### config.mk
export PLATFORM = asap7
export DESIGN_NAME = axi_stream_bridge
export DESIGN_NICKNAME = d
export VERILOG_FILES = /design/src/rtl/axi_bridge_pkg.sv /design/src/rtl/sync_fifo.sv /design/src/rtl/axi_stream_bridge.sv
export SDC_FILE = /design/constraint.sdc
export NUM_CORES = 1
export LEC_CHECK = 0
export ABC_AREA = 1
export BUFFER_PORTS_ARGS = -buffer_cell BUFx2_ASAP7_75t_R
export CORE_UTILIZATION = 30
export CORNER = TC
export DETAILED_ROUTE_END_ITERATION = 6
export GPL_ROUTABILITY_DRIVEN = 0
export SLEW_MARGIN = 20
export SYNTH_ARGS = -nofsm -noshare
export SYNTH_HDL_FRONTEND = slang
export SYNTH_SLANG_ARGS = --single-unit
export TNS_END_PERCENT = 10
### constraint.sdc
# times in ps, capacitances in fF
create_clock -name ACLK -period 1860 [get_ports ACLK]
set_input_delay 93 -clock ACLK [delete_from_list [all_inputs] [get_ports ACLK]]
set_output_delay 93 -clock ACLK [all_outputs]
set_load 10 [all_outputs]
### src/rtl/axi_bridge_pkg.sv
// Shared register map, response codes and FSM state types for the AXI-to-stream bridge.
package axi_bridge_pkg;

    localparam logic [7:0] OFF_CTRL     = 8'h00;
    localparam logic [7:0] OFF_DATA_IN  = 8'h04;
    localparam logic [7:0] OFF_DATA_OUT = 8'h08;
    localparam logic [7:0] OFF_STATUS   = 8'h0C;
    localparam logic [7:0] OFF_IRQ_CLR  = 8'h10;

    localparam logic [1:0] RESP_OKAY   = 2'b00;
    localparam logic [1:0] RESP_SLVERR = 2'b10;

    typedef enum logic [1:0] {
        W_IDLE,
        W_DATA,
        W_RESP
    } wstate_e;

    typedef enum logic {
        R_IDLE,
        R_DATA
    } rstate_e;

    function automatic logic wr_ok(input logic [7:0] off);
        return (off == OFF_CTRL) || (off == OFF_DATA_IN) || (off == OFF_IRQ_CLR);
    endfunction

    // Write-only registers read back as unmapped.
    function automatic logic rd_ok(input logic [7:0] off);
        return (off == OFF_CTRL) || (off == OFF_DATA_OUT) || (off == OFF_STATUS);
    endfunction

endpackage

### src/rtl/sync_fifo.sv
// Single-clock FIFO, combinational head, occupancy count.
// A pop frees its slot in the same cycle, so push+pop while full is accepted.
module sync_fifo #(
    parameter int WIDTH = 32,
    parameter int DEPTH = 16,
    localparam int AW = $clog2(DEPTH),
    localparam int CW = $clog2(DEPTH + 1)
) (
    input  logic             clk_i,
    input  logic             rst_i,
    input  logic             push_i,
    input  logic [WIDTH-1:0] wdata_i,
    input  logic             pop_i,
    output logic [WIDTH-1:0] rdata_o,
    output logic             full_o,
    output logic             empty_o,
    output logic [CW-1:0]    count_o
);

    logic [WIDTH-1:0] mem_q [DEPTH];
    logic [AW-1:0]    wr_ptr_q;
    logic [AW-1:0]    rd_ptr_q;
    logic [CW-1:0]    count_q;
    logic             do_push;
    logic             do_pop;

    assign empty_o = (count_q == '0);
    assign full_o  = (count_q == CW'(DEPTH));
    assign count_o = count_q;
    assign rdata_o = mem_q[rd_ptr_q];
    assign do_pop  = pop_i && !empty_o;
    assign do_push = push_i && (!full_o || do_pop);

    always_ff @(posedge clk_i or posedge rst_i) begin
        if (rst_i) begin
            wr_ptr_q <= '0;
            rd_ptr_q <= '0;
            count_q  <= '0;
        end else begin
            if (do_push) begin
                wr_ptr_q <= wr_ptr_q + AW'(1);
            end
            if (do_pop) begin
                rd_ptr_q <= rd_ptr_q + AW'(1);
            end
            case ({do_push, do_pop})
                2'b10:   count_q <= count_q + CW'(1);
                2'b01:   count_q <= count_q - CW'(1);
                default: count_q <= count_q;
            endcase
        end
    end

    always_ff @(posedge clk_i) begin
        if (do_push) begin
            mem_q[wr_ptr_q] <= wdata_i;
        end
    end

endmodule

### src/rtl/axi_stream_bridge.sv
// AXI slave exposing CTRL/STATUS/IRQ registers plus FIFO-backed input and output streams to a core.
// Independent read and write FSMs; bursts never advance the captured register offset.
module axi_stream_bridge
    import axi_bridge_pkg::*;
#(
    parameter int DATA_W    = 32,
    parameter int ID_W      = 8,
    parameter int LEN_W     = 4,
    parameter int IN_DEPTH  = 16,
    parameter int OUT_DEPTH = 16
) (
    input  logic                ACLK,
    input  logic                ARESET,
    input  logic [ID_W-1:0]     AWID,
    input  logic [31:0]         AWADDR,
    input  logic [LEN_W-1:0]    AWLEN,
    input  logic [2:0]          AWSIZE,
    input  logic [1:0]          AWBURST,
    input  logic                AWVALID,
    output logic                AWREADY,
    input  logic [DATA_W-1:0]   WDATA,
    input  logic [DATA_W/8-1:0] WSTRB,
    input  logic                WLAST,
    input  logic                WVALID,
    output logic                WREADY,
    output logic [ID_W-1:0]     BID,
    output logic [1:0]          BRESP,
    output logic                BVALID,
    input  logic                BREADY,
    input  logic [ID_W-1:0]     ARID,
    input  logic [31:0]         ARADDR,
    input  logic [LEN_W-1:0]    ARLEN,
    input  logic [2:0]          ARSIZE,
    input  logic [1:0]          ARBURST,
    input  logic                ARVALID,
    output logic                ARREADY,
    output logic [ID_W-1:0]     RID,
    output logic [DATA_W-1:0]   RDATA,
    output logic [1:0]          RRESP,
    output logic                RLAST,
    output logic                RVALID,
    input  logic                RREADY,
    output logic [DATA_W-1:0]   in_data_o,
    output logic                in_valid_o,
    input  logic                in_ready_i,
    input  logic [DATA_W-1:0]   out_data_i,
    input  logic                out_valid_i,
    output logic                out_ready_o,
    output logic [DATA_W-1:0]   cfg_o,
    input  logic                done_i,
    output logic                irq_o
);

    localparam int STRB_W = DATA_W / 8;
    localparam int IN_CW  = $clog2(IN_DEPTH + 1);
    localparam int OUT_CW = $clog2(OUT_DEPTH + 1);

    wstate_e            wstate_q, wstate_d;
    logic [ID_W-1:0]    awid_q, awid_d;
    logic [7:0]         waddr_q, waddr_d;
    logic [LEN_W-1:0]   awlen_q, awlen_d;
    logic [LEN_W-1:0]   wcnt_q, wcnt_d;
    logic               werr_q, werr_d;

    rstate_e            rstate_q, rstate_d;
    logic [ID_W-1:0]    arid_q, arid_d;
    logic [7:0]         raddr_q, raddr_d;
    logic [LEN_W-1:0]   arlen_q, arlen_d;
    logic [LEN_W-1:0]   rcnt_q, rcnt_d;

    logic [DATA_W-1:0]  ctrl_q, ctrl_d;
    logic               irq_q, irq_d;

    logic               aw_hs, w_hs, ar_hs, r_hs;
    logic               w_last_beat;
    logic               in_push, in_pop, in_full, in_empty;
    logic [DATA_W-1:0]  in_head;
    logic [IN_CW-1:0]   in_count;
    logic               out_push, out_pop, out_full, out_empty;
    logic [DATA_W-1:0]  out_head;
    logic [OUT_CW-1:0]  out_count;
    logic [DATA_W-1:0]  status;
    logic               unused_ok;

    assign unused_ok = ^{AWADDR[31:8], AWSIZE, AWBURST, ARADDR[31:8], ARSIZE, ARBURST};

    // Readies are held low while reset is asserted so no handshake can be seen mid-reset.
    assign AWREADY = (wstate_q == W_IDLE) && !ARESET;
    assign WREADY  = (wstate_q == W_DATA) && ((waddr_q == OFF_DATA_IN) ? !in_full : 1'b1);
    assign BVALID  = (wstate_q == W_RESP);
    assign BID     = awid_q;
    assign BRESP   = (BVALID && (werr_q || !wr_ok(waddr_q))) ? RESP_SLVERR : RESP_OKAY;

    assign aw_hs       = AWVALID && AWREADY;
    assign w_hs        = WVALID && WREADY;
    assign w_last_beat = (wcnt_q == awlen_q);

    always_comb begin
        wstate_d = wstate_q;
        awid_d   = awid_q;
        waddr_d  = waddr_q;
        awlen_d  = awlen_q;
        wcnt_d   = wcnt_q;
        werr_d   = werr_q;
        case (wstate_q)
            W_IDLE: begin
                if (aw_hs) begin
                    awid_d   = AWID;
                    waddr_d  = AWADDR[7:0];
                    awlen_d  = AWLEN;
                    wcnt_d   = '0;
                    werr_d   = 1'b0;
                    wstate_d = W_DATA;
                end
            end
            W_DATA: begin
                if (w_hs) begin
                    if (WLAST != w_last_beat) begin
                        werr_d = 1'b1;
                    end
                    wcnt_d = wcnt_q + LEN_W'(1);
                    if (w_last_beat) begin
                        wstate_d = W_RESP;
                    end
                end
            end
            W_RESP: begin
                if (BREADY) begin
                    wstate_d = W_IDLE;
                end
            end
            default: wstate_d = W_IDLE;
        endcase
    end

    // done_i is applied last so a coincident set beats the clear.
    always_comb begin
        ctrl_d = ctrl_q;
        irq_d  = irq_q;
        if (w_hs && (waddr_q == OFF_CTRL)) begin
            for (int b = 0; b < STRB_W; b++) begin
                if (WSTRB[b]) begin
                    ctrl_d[8*b +: 8] = WDATA[8*b +: 8];
                end
            end
        end
        if (w_hs && (waddr_q == OFF_IRQ_CLR) && WDATA[0]) begin
            irq_d = 1'b0;
        end
        if (done_i) begin
            irq_d = 1'b1;
        end
    end

    assign ARREADY = (rstate_q == R_IDLE) && !ARESET;
    assign RVALID  = (rstate_q == R_DATA) && ((raddr_q == OFF_DATA_OUT) ? !out_empty : 1'b1);
    assign RID     = arid_q;
    assign RLAST   = RVALID && (rcnt_q == arlen_q);
    assign RRESP   = (RVALID && !rd_ok(raddr_q)) ? RESP_SLVERR : RESP_OKAY;

    assign ar_hs = ARVALID && ARREADY;
    assign r_hs  = RVALID && RREADY;

    always_comb begin
        status        = '0;
        status[7:0]   = 8'(in_count);
        status[15:8]  = 8'(out_count);
        status[31]    = irq_q;
    end

    always_comb begin
        RDATA = '0;
        if (RVALID) begin
            case (raddr_q)
                OFF_CTRL:     RDATA = ctrl_q;
                OFF_DATA_OUT: RDATA = out_head;
                OFF_STATUS:   RDATA = status;
                default:      RDATA = '0;
            endcase
        end
    end

    always_comb begin
        rstate_d = rstate_q;
        arid_d   = arid_q;
        raddr_d  = raddr_q;
        arlen_d  = arlen_q;
        rcnt_d   = rcnt_q;
        case (rstate_q)
            R_IDLE: begin
                if (ar_hs) begin
                    arid_d   = ARID;
                    raddr_d  = ARADDR[7:0];
                    arlen_d  = ARLEN;
                    rcnt_d   = '0;
                    rstate_d = R_DATA;
                end
            end
            R_DATA: begin
                if (r_hs) begin
                    rcnt_d = rcnt_q + LEN_W'(1);
                    if (rcnt_q == arlen_q) begin
                        rstate_d = R_IDLE;
                    end
                end
            end
            default: rstate_d = R_IDLE;
        endcase
    end

    always_ff @(posedge ACLK or posedge ARESET) begin
        if (ARESET) begin
            wstate_q <= W_IDLE;
            awid_q   <= '0;
            waddr_q  <= '0;
            awlen_q  <= '0;
            wcnt_q   <= '0;
            werr_q   <= 1'b0;
            rstate_q <= R_IDLE;
            arid_q   <= '0;
            raddr_q  <= '0;
            arlen_q  <= '0;
            rcnt_q   <= '0;
            ctrl_q   <= '0;
            irq_q    <= 1'b0;
        end else begin
            wstate_q <= wstate_d;
            awid_q   <= awid_d;
            waddr_q  <= waddr_d;
            awlen_q  <= awlen_d;
            wcnt_q   <= wcnt_d;
            werr_q   <= werr_d;
            rstate_q <= rstate_d;
            arid_q   <= arid_d;
            raddr_q  <= raddr_d;
            arlen_q  <= arlen_d;
            rcnt_q   <= rcnt_d;
            ctrl_q   <= ctrl_d;
            irq_q    <= irq_d;
        end
    end

    assign in_push    = w_hs && (waddr_q == OFF_DATA_IN);
    assign in_pop     = in_valid_o && in_ready_i;
    assign in_valid_o = !in_empty;
    assign in_data_o  = in_empty ? '0 : in_head;

    assign out_ready_o = !out_full;
    assign out_push    = out_valid_i && out_ready_o;
    assign out_pop     = r_hs && (raddr_q == OFF_DATA_OUT);

    assign cfg_o = ctrl_q;
    assign irq_o = irq_q;

    sync_fifo #(
        .WIDTH (DATA_W),
        .DEPTH (IN_DEPTH)
    ) u_in_fifo (
        .clk_i   (ACLK),
        .rst_i   (ARESET),
        .push_i  (in_push),
        .wdata_i (WDATA),
        .pop_i   (in_pop),
        .rdata_o (in_head),
        .full_o  (in_full),
        .empty_o (in_empty),
        .count_o (in_count)
    );

    sync_fifo #(
        .WIDTH (DATA_W),
        .DEPTH (OUT_DEPTH)
    ) u_out_fifo (
        .clk_i   (ACLK),
        .rst_i   (ARESET),
        .push_i  (out_push),
        .wdata_i (out_data_i),
        .pop_i   (out_pop),
        .rdata_o (out_head),
        .full_o  (out_full),
        .empty_o (out_empty),
        .count_o (out_count)
    );

endmodule

Word-level counts from Yosys, hierarchy flattened
Memories as Yosys holds them, arrays and structs flattened.
Index checks and enable logic that the tools add are counted.
{"block": "word_totals", "reg_bits": 111, "ramBits": 1024, "inputBits": 177, "elab_cells": 146, "memories": 2}
{"name": "u_in_fifo.mem_q", "words": 16, "word_bits": 32, "read_ports": 1, "rd_clocked_by_memory_dff": 0, "write_ports": 1, "line_no": "sync_fifo.sv:20", "source": "logic [WIDTH-1:0] mem_q [DEPTH];"}
{"name": "u_out_fifo.mem_q", "words": 16, "word_bits": 32, "read_ports": 1, "rd_clocked_by_memory_dff": 0, "write_ports": 1, "line_no": "sync_fifo.sv:20"}
{"block": "op_classes", "addsub": 10, "n_eq_ne": 22, "mux": 34, "bitwise": 1, "reduce_logical": 55}
{"cell": "32-bit case mux with 3 select lines", "n": 1}
{"cell": "32-bit two-way mux", "n": 2}
{"cell": "4-bit by 1-bit adder with 4-bit output, second input constant", "n": 6}
{"cell": "1-bit logical AND", "n": 22}
{"cell": "5-bit case mux with 2 select lines", "n": 2}
{"cell": "8-bit by 4-bit equality test with 1-bit output, second input constant", "n": 2}
{"cell": "8-bit logical NOT", "n": 2}
{"cell": "4-bit two-way mux", "n": 4}
{"cell": "4-bit case mux with 2 select lines", "n": 2}
{"cell": "1-bit two-way mux", "n": 14}
{"cell": "2-bit AND reduction", "n": 7}
{"cell": "2-bit two-way mux", "n": 6}
{"cell": "5-bit by 1-bit adder with 5-bit output, second input constant", "n": 2}
{"cell": "5-bit equality test, second input constant", "n": 2}
{"cell": "5-bit logical NOT", "n": 2}
{"cell": "5-bit by 1-bit subtractor with 5-bit output, second input constant", "n": 2}
{"cell": "4-bit equality test", "n": 2}
{"cell": "8-bit by 3-bit equality test with 1-bit output, second input constant", "n": 1}
{"cell": "8-bit by 5-bit equality test with 1-bit output, second input constant", "n": 1}
{"cell": "2-bit != test, second input constant", "n": 4}
{"cell": "4-bit AND reduction", "n": 2}
{"cell": "2-bit nonzero test", "n": 4}
{"cell": "1-bit logical NOT", "n": 7}
{"cell": "1-bit logical OR", "n": 7}
{"cell": "other kinds (9)", "n": 16}

Longest topological paths before layout
Gate-level depths: netlist (run 1).
{"block": "logic_depth", "word_depth": 11, "ltp_mapped": 13, "mapped_depth_nobuf": 12}

By module
Synthesis (run 1) repeated with hierarchy kept, for this count alone.
{"block": "hier_totals", "hier_cells": 7054, "hier_area_um2": 856.794}
{"module": "sync_fifo at u_out_fifo", "n_inst": 1, "cells_per_inst": 3215, "area_each_um2": 386.501, "seq_area_each_um2": 154.227}
{"module": "sync_fifo at u_in_fifo", "n_inst": 1, "cells_per_inst": 3185, "area_each_um2": 384.212, "seq_area_each_um2": 154.227}
{"module": "axi_stream_bridge", "n_inst": 1, "cells_per_inst": 654, "area_each_um2": 86.080, "seq_area_each_um2": 32.222}

Worst setup path after synthesis (run 1)
OpenSTA, ideal clock, no wires.
{"block": "synth_path", "path_kind": "input to register", "start": "in ARESET", "end": "reg wcnt_q[3]", "arrival_ps": 654.9, "setup_slack_ps": 1176.9, "stages": 8, "path_buffers": 1, "cell_sequence": "INVx1 > AND3x1 > AND2x2 > OR3x1 > AND3x1 > BUFx2 > NAND2x1 > OAI21x1"}
{"block": "synth_via", "elab_chain_cells": 5}
{"element": "from (decl)", "line_no": "axi_stream_bridge.sv:13", "source": "input logic ARESET,"}
{"element": "1-bit logical NOT (no line)"}
{"element": "1-bit logical AND", "line_no": "axi_stream_bridge.sv:88", "source": "assign AWREADY = (wstate_q == W_IDLE) && !ARESET;"}
{"element": "1-bit logical AND", "line_no": "axi_stream_bridge.sv:94", "source": "assign aw_hs = AWVALID && AWREADY;"}
{"element": "2-bit != test (no line)"}
{"element": "3-bit AND reduction (no line)"}
{"element": "to (signal assigned)", "line_no": "axi_stream_bridge.sv:231", "source": "wcnt_q <= wcnt_d;"}
{"element": "to (decl)", "line_no": "axi_stream_bridge.sv:62", "source": "logic [LEN_W-1:0] wcnt_q, wcnt_d;"}
No other way between the ends.
A chain may end at the register's enable or synchronous reset.

Final worst setup path (run 1)
{"block": "layout_path", "start": "reg u_out_fifo.rd_ptr_q[0]", "end": "out RDATA[24]"}
{"block": "layout_via", "elab_chain_cells": 3}
{"element": "from (decl)", "line_no": "sync_fifo.sv:22", "source": "logic [AW-1:0] rd_ptr_q;"}
{"element": "from (signal assigned)", "line_no": "sync_fifo.sv:44", "source": "rd_ptr_q <= rd_ptr_q + AW'(1);"}
{"element": "memory read 16 x 32 bit"}
{"element": "32-bit case mux with 3 select lines", "line_no": "axi_stream_bridge.sv:174", "source": "case (raddr_q)"}
{"element": "32-bit two-way mux", "line_no": "axi_stream_bridge.sv:173", "source": "if (RVALID) begin"}
{"element": "to (decl)", "line_no": "axi_stream_bridge.sv:38", "source": "output logic [DATA_W-1:0] RDATA,"}
No other way between the ends.

==> reports/metrics.yaml, run 1 <==
status:
  status: "finished with violations"
  failing_checks: "max-slew violations"
critical_path:
  r2r_cell_count: 9
  r2r_slack_ps: 1294
  critical_path.max_fanout: 89
  worstSetupStartpointType: "register"
  arrival_ps: 843
  setup.worst_path.class: "reg2out"
  end_kind: "output port"
  crit_required_ps: 1767
yosys:
  yosysWarningCount: 1
  postSynthCellCount: 6505
  synth.cell_area_um2: 830
  mean_instance_size_in_the_synthesized_netlist_um2: 0.128
  seq_area_frac_synth_pct: 41.0
  synth.lib_cells_used.distinct: 37
  synth_seq_cells: 1135
cts:
  htree_levels: 3
  post_cts.resized_instances: 0
  cts-root-buf: "BUFx16f_ASAP7_75t_R"
  cts_made_buffers: 67
  clk_latency_ps: 99
  tritoncts: "built"
  cts.sinks: 1135
  clk_pin_slew_ps: 19
  clk_path_buf_depth: 3
timing:
  grt_setup_unrepaired: "false"
  worst-slew-pin-transition_ps: 364
  fin_setup_tns_ps: 0
  share_of_the_clock_period_used_by_the_worst_path_after_layout_pct: 50.3
  final_period_minus_worst_setup_slack_ps: 936
  final_hold_viol_count: 0
  max-slew-margin-rel_pct: -13.7
  achievable-frequency_mhz: 1070
  skew_ps: 12.3
  setup_viol_count_final: 0
  drv_slew: 50
final_layout:
  filler_cell_count: 12200
  layout-area-overhead-vs-synth_pct: 5.60
  seq_area_um2: 341
  antenna-diode-count: 0
  finish.net_count: 6622
  multi_input_comb_area_um2: 412
  layout_commonest_cell: "DFFHQNx1_ASAP7_75t_R"
  stdcell_count: 7080
  final_cell_mix: "DFFHQNx1_ASAP7_75t_R, AO21x1_ASAP7_75t_R, OAI21x1_ASAP7_75t_R"
  layout-drive-gt1-share_pct: 18.4
die:
  core_area_um2: 2750
  ioPinCount: 302
  die_w_um: 54.6
  start_util_pct: 30.2
  placement_rows: 194
  die-area_um2: 2980
  overall_die_height_um: 54.6
placement:
  dp_hpwl_um: 12900
  numPortBuffers: 241
  numPlacedInstances: 6917
min_path:
  holdPathStages: 2
  hp-class: "in2reg"
power:
  power_density_nw_per_um2: 3790
  power.static_leakage_nw: 787
  worst_ir_drop_vdd_uv: 1720
route:
  postRouteAntennaNets: 0
  detailedRoute.firstPassIterationCount: 4
  avgViaCountPerCell: 8.12
  finalWirelength_um: 22200
  routed_wire_length_per_instance_um: 3.13
  remaining_drc_errors: 0
  drtIter0Drc: 882
  dr_total_vias: 57500
global_routing:
  globalRouteOverflowTotal: 0
  grt_pass1_wl_um: 31800
  number_of_global_route_vias_before_repair: 50900
  grt.total_usage_pct: 8.70
  grt_start_max_net_pins: 182
flow_run:
  cap_viol_max_count: 0
==> stage by stage <==
step	util [%]	worst slack [ps]	total power, mW	hold slack, ps	area (um^2)
after global placement	30.1	1046	2.63	51.7	830
final	31.9	924	3.32	14.0	877
after global routing	31.9	898	3.42	6.26	877
after CTS	31.5	934	3.31	0.595	868
after detailed placement	30.1	1051	2.63	52.3	830
after floorplan	-	1177	2.46	50.5	835
==> state kept, by name, summed over array words and instances, names as in the netlist, 5 cells and up <==
register,cells
u_in_fifo.mem_q,512
u_out_fifo.mem_q,512
cfg_o,32
BID,8
RID,8
raddr_q,8
waddr_q,8
u_in_fifo.count_o,5
u_out_fifo.count_o,5
==> critical path, cell delays in order (launching register included) <==
cell and delay, ps:
DFFASRHQNx1_ASAP7_75t_R 150, INVx4_ASAP7_75t_R 91, BUFx24_ASAP7_75t_R 62, BUFx6f_ASAP7_75t_R 58, BUFx3_ASAP7_75t_R 90, AO21x1_ASAP7_75t_R 51, AO21x1_ASAP7_75t_R 23, AO21x1_ASAP7_75t_R 25
AOI21x1_ASAP7_75t_R 15, OAI21x1_ASAP7_75t_R 24, AOI21x1_ASAP7_75t_R 21, BUFx2_ASAP7_75t_R 46
==> where the power goes <==
part	internal (mW)	switching [mW]	total, mW
sequential	1.07	0.140	1.21
clock	0.415	0.280	0.695
combinational	0.596	0.819	1.42
total	2.08	1.24	3.32
==> cells by family (layout without fill, tap and decap cells) <==
| family | Yosys count | after routing | share of synthesized area [%] |
|---|---|---|---|
| AND/OR/NAND/NOR | 1253 | 1253 | 13.6 |
| XOR/XNOR | 33 | 33 | 0.637 |
| AO/OA/AOI/OAI | 2824 | 2824 | 35.4 |
| flip-flops | 1135 | 1135 | 41.0 |
| other | 2 | 113 | 0.0105 |
| buffers and inverters | 1256 | 1136 | 9.33 |
| adder cells (fa/ha/maj) | 2 | 2 | 0.0492 |
==> worst paths after layout <==
| path | startpoint | to |
|---|---|---|
| hold / removal | AWADDR[5] | waddr_q[5]$_DFFE_PP0P_ |
| setup / recovery | u_out_fifo.rd_ptr_q[0]$_DFFE_PP0P_ | RDATA[24] |
| min in group asynchronous | ARESET | rcnt_q[3]$_DFFE_PP0P_ |
| max in group asynchronous | ARESET | cfg_o[19]$_DFFE_PP0P_ |
| hold reg to reg | u_out_fifo.mem_q[12][7]$_DFFE_PP_ | u_out_fifo.mem_q[12][7]$_DFFE_PP_ |
| setup reg to reg | u_in_fifo.count_o[1]$_DFFE_PP0P_ | u_in_fifo.mem_q[15][16]$_DFFE_PP_ |
==> metal layers <==
metal  up-vias  routed length (um)  global-route usage (%)
M4         368                1890                    1.75
M7           -                   0                       0
M5           8                 605                    1.55
M1       21200                   -                       -
M6           0                   1                       0
M3        3078               11100                    18.4
M2       32900                8630                    20.4
==> what timing repair did <==
action / in CTS / in global routing
hold endpoints to repair: 15 / 0
hold buffers: 15 / 0
setup buffers: 0 / 0
==> area by class of cell <==
type	instances	area share, %
inverter	658	3.34
timing repair buffer	356	4.03
clock buffer	97	3.88
clock inverter	25	0.386
sequential	1135	38.9
tie	113	0.564
tap	584	1.94
multi-input combinational	4112	47.0
==> cells in the mapped netlist, drive strengths merged <==
master     number  area, um^2
TIEHI           1      0.0437
TIELO           1      0.0437
AND3           92        8.05
AO32           37        4.32
INV           658        28.9
OAI21         916         107
FA              2       0.408
XNOR2           4       0.642
NOR3            2       0.321
BUF           598        48.6
AND2           29        2.54
OA22            2       0.292
AND5            1       0.117
NOR2          386        33.9
AND4            6       0.612
DFFHQN       1024         299
AOI22          11        1.60
OR5             3       0.350
OR4             5       0.510
AO21          927        81.1
NAND2         669        59.7
XOR2           29        4.65
DFFASRHQN     111        42.1
OR3            44        3.86
NAND3          16        2.57
OA21          613        62.6
AOI21         318        37.1
Power figures use the tool's default switching activity.
==> inputs of run 2 (changes only) <==
Settings changed: ABC_AREA 1 to 0.
Clock period 1860 ps to 965 ps, I/O delays scaled along.
==> run 2 against run 1 <==
  * The run now ends clean
  * Sequential power increased by 99%
  * Core utilization increased by 0.73 points
  * Total power increased by 79%
  * Worst setup slack got worse by 700 ps
  * Synthesized area decreased by 6.6%
  * Routed wire length decreased by 11%
  * Register-to-register slack got worse by 880 ps
  * Non-clock buffer count increased by 211
  * Clock skew increased by 0.23 ps
  * Critical path depth decreased by 4
  * Flip-flop and latch count unchanged
==> reports/metrics.yaml, run 2 <==
timing:
  fin_setup_tns_ps: 0
  grt_setup_unrepaired: "false"
  share_of_the_clock_period_used_by_the_worst_path_after_layout_pct: 77.2
  achievable-frequency_mhz: 1340
  worst-slew-pin-transition_ps: 243
  drv_slew: 0
  final_hold_viol_count: 0
  setup_viol_count_final: 0
  skew_ps: 12.6
  final_period_minus_worst_setup_slack_ps: 745
  max-slew-margin-rel_pct: 23.9
die:
  start_util_pct: 30.1
  die-area_um2: 2790
  placement_rows: 188
  ioPinCount: 302
  die_w_um: 52.9
  overall_die_height_um: 52.9
  core_area_um2: 2580
critical_path:
  arrival_ps: 697
  crit_chain: "INVx4 -> BUFx3 -> OA211x2 -> AOI211x1 -> OR4x1 -> AO32x1 -> BUFx2"
  worstSetupStartpointType: "register"
  r2r_cell_count: 7
  setup.worst_path.class: "reg2out"
  critical-path-slowest-cell: "DFFASRHQNx1_ASAP7_75t_R"
  crit_required_ps: 917
  end_kind: "output port"
  worstReg2RegEnd: "u_out_fifo.mem_q[5][18]$_DFFE_PP_"
  critical_path.max_fanout: 62
  r2r_slack_ps: 418
  cp_slowest_stage_delay_ps: 147
  regToRegStartpoint: "u_out_fifo.count_o[2]$_DFFE_PP0P_"
power:
  power_density_nw_per_um2: 7080
  worst_ir_drop_vdd_uv: 2630
  power.static_leakage_nw: 707
cts:
  clk_pin_slew_ps: 18
  htree_levels: 3
  cts-root-buf: "BUFx16f_ASAP7_75t_R"
  cts.sinks: 1135
  tritoncts: "built"
  clk_path_buf_depth: 3
  post_cts.resized_instances: 0
  cts_made_buffers: 67
  clk_latency_ps: 100
final_layout:
  layout-drive-gt1-share_pct: 30.8
  layout_commonest_cell: "NAND2x1_ASAP7_75t_R"
  finish.utilization_pct: 32.6
  seq_area_um2: 341
  antenna-diode-count: 0
  layout-area-overhead-vs-synth_pct: 8.35
  finish.net_count: 6471
  final_cell_mix: "NAND2x1_ASAP7_75t_R, DFFHQNx1_ASAP7_75t_R, OA21x2_ASAP7_75t_R"
  filler_cell_count: 11400
  multi_input_comb_area_um2: 369
route:
  routed-wl-m4_um: 1840
  postRouteAntennaNets: 0
  wl_m3_um: 9390
  drtIter0Drc: 1120
  avgViaCountPerCell: 7.76
  wl_m2_um: 8080
  finalWirelength_um: 19700
  dr_total_vias: 53600
  detailedRoute.firstPassIterationCount: 5
  routed_wire_length_per_instance_um: 2.85
  remaining_drc_errors: 0
flow_run:
  cap_viol_max_count: 0
global_routing:
  grt.total_usage_pct: 8.19
  grt_pass1_wl_um: 28200
  use_m2_pct: 20.3
  grt.m4_usage_pct: 1.83
  grt_start_max_net_pins: 176
  grt_m3_usage_pct: 16.5
  busiest_metal_layer_after_global_routing: "M2"
  globalRouteOverflowTotal: 0
  number_of_global_route_vias_before_repair: 46100
yosys:
  synth.lib_cells_used.distinct: 37
  synth_largest_type_area_fraction_pct: 38.5
  post_synth_main_area_contributors: "DFFHQNx1_ASAP7_75t_R, NAND2x1_ASAP7_75t_R, OA21x2_ASAP7_75t_R"
  yosysWarningCount: 1
  synth.cell_area_um2: 776
  yosysMostFrequentCell: "NAND2x1_ASAP7_75t_R"
  seq_area_frac_synth_pct: 43.9
  post_synth_most_frequent_cells: "NAND2x1_ASAP7_75t_R, DFFHQNx1_ASAP7_75t_R, OA21x2_ASAP7_75t_R"
  synthFlopType: "DFFHQNx1_ASAP7_75t_R"
  synth_seq_cells: 1135
  yosysTopAreaCell: "DFFHQNx1_ASAP7_75t_R"
  synthArstFlopShare_pct: 9.78
  postSynthCellCount: 6083
  mean_instance_size_in_the_synthesized_netlist_um2: 0.128
status:
  status: "complete, no violations"
placement:
  numPortBuffers: 241
  dp_hpwl_um: 11400
min_path:
  hp-class: "in2reg"
  timing.hold.worst_endpoint: "u_out_fifo.mem_q[6][4]$_DFFE_PP_"
  beginning_of_the_worst_hold_path: "out_data_i[4]"
  holdPathStages: 3
## run 2: cell count changes after synthesis, moves of 156 or more
cell,previous run,this run
NAND2x1_ASAP7_75t_R,649,1078
OAI21x1_ASAP7_75t_R,916,5
AOI21x1_ASAP7_75t_R,318,11
OR3x1_ASAP7_75t_R,43,199
AO21x1_ASAP7_75t_R,927,577
OA211x2_ASAP7_75t_R,0,474
## run 2: stage by stage
step           area, um^2  total power [mW]  hold slack (ps)  instances  worst slack (ps)
2_1_floorplan         781              4.33             53.7       6194               369
3_3_place_gp          781              4.57             64.6       6531               342
3_5_place_dp          781              4.59             64.8       6533               341
4_1_cts               837              5.94            0.703       6898               220
5_1_grt               841              6.12             6.35       6908               193
6_report              841              5.95             15.9       6908               220
## run 2: area by class of cell
cell class	count	area share, %
Clock buffer	100	4.01
Multi-Input combinational cell	3855	43.9
Clock inverter	19	0.507
Tie cell	113	0.588
Tap cell	566	1.96
Sequential cell	1135	40.5
Timing Repair Buffer	567	5.63
Inverter	553	2.90
## run 2: how the worst max path moves through the flow
stage                                            start                endpoint  slack (ps)  cells after the start
floorplan                                       ARESET  waddr_q[7]$_DFFE_PP0P_         369                      6
finish              u_out_fifo.rd_ptr_q[0]$_DFFE_PP0P_                RDATA[8]         220                      7
global route        u_out_fifo.rd_ptr_q[0]$_DFFE_PP0P_                RDATA[8]         193                      7
global placement    u_out_fifo.rd_ptr_q[0]$_DFFE_PP0P_                RDATA[1]         342                      8
detailed placement  u_out_fifo.rd_ptr_q[0]$_DFFE_PP0P_                RDATA[8]         341                      7
CTS                 u_out_fifo.rd_ptr_q[0]$_DFFE_PP0P_                RDATA[8]         220                      7
## run 2: cells by family (layout without fill, tap and decap cells)
group	Yosys count	count (layout)	synth area share (%)
AND/OR/NAND/NOR	2001	2001	22.8
AO/OA/AOI/OAI	1820	1820	24.1
flip-flops	1135	1135	43.9
buffers and inverters	1091	1239	8.54
XOR/XNOR	32	32	0.662
adder cells (fa/ha/maj)	2	2	0.0526
other	2	113	0.0113
## run 2: power breakdown
group / switching, mW / leakage [nW] / internal [mW] / total [mW]
Clock: 0.538 / 57.6 / 0.793 / 1.33
Sequential: 0.329 / 251 / 2.08 / 2.41
Combinational: 1.09 / 398 / 1.12 / 2.21
## run 2: repair_timing
| action | 4_1_cts | 5_1_grt |
|---|---|---|
| setup buffers | 0 | 0 |
| hold buffers | 246 | 0 |
| hold endpoints to repair | 1135 | 0 |
## run 2: metal layers
| layer | part of all wire (%) | up-vias |
|---|---|---|
| M6 | 0 | 0 |
| M7 | 0 | - |
| M5 | 2.0 | 0 |
| M2 | 41 | 30000 |
| M1 | - | 20400 |
| M3 | 48 | 2885 |
| M4 | 9.3 | 266 |
## run 2: worst max-delay path, delay by kind of cell, from the launching register on
kind                   cells  cell delay (ps)
AO/OA/AOI/OAI              3              104
AND/OR/NAND/NOR            1               42
flip-flops                 1              147
buffers and inverters      3              252
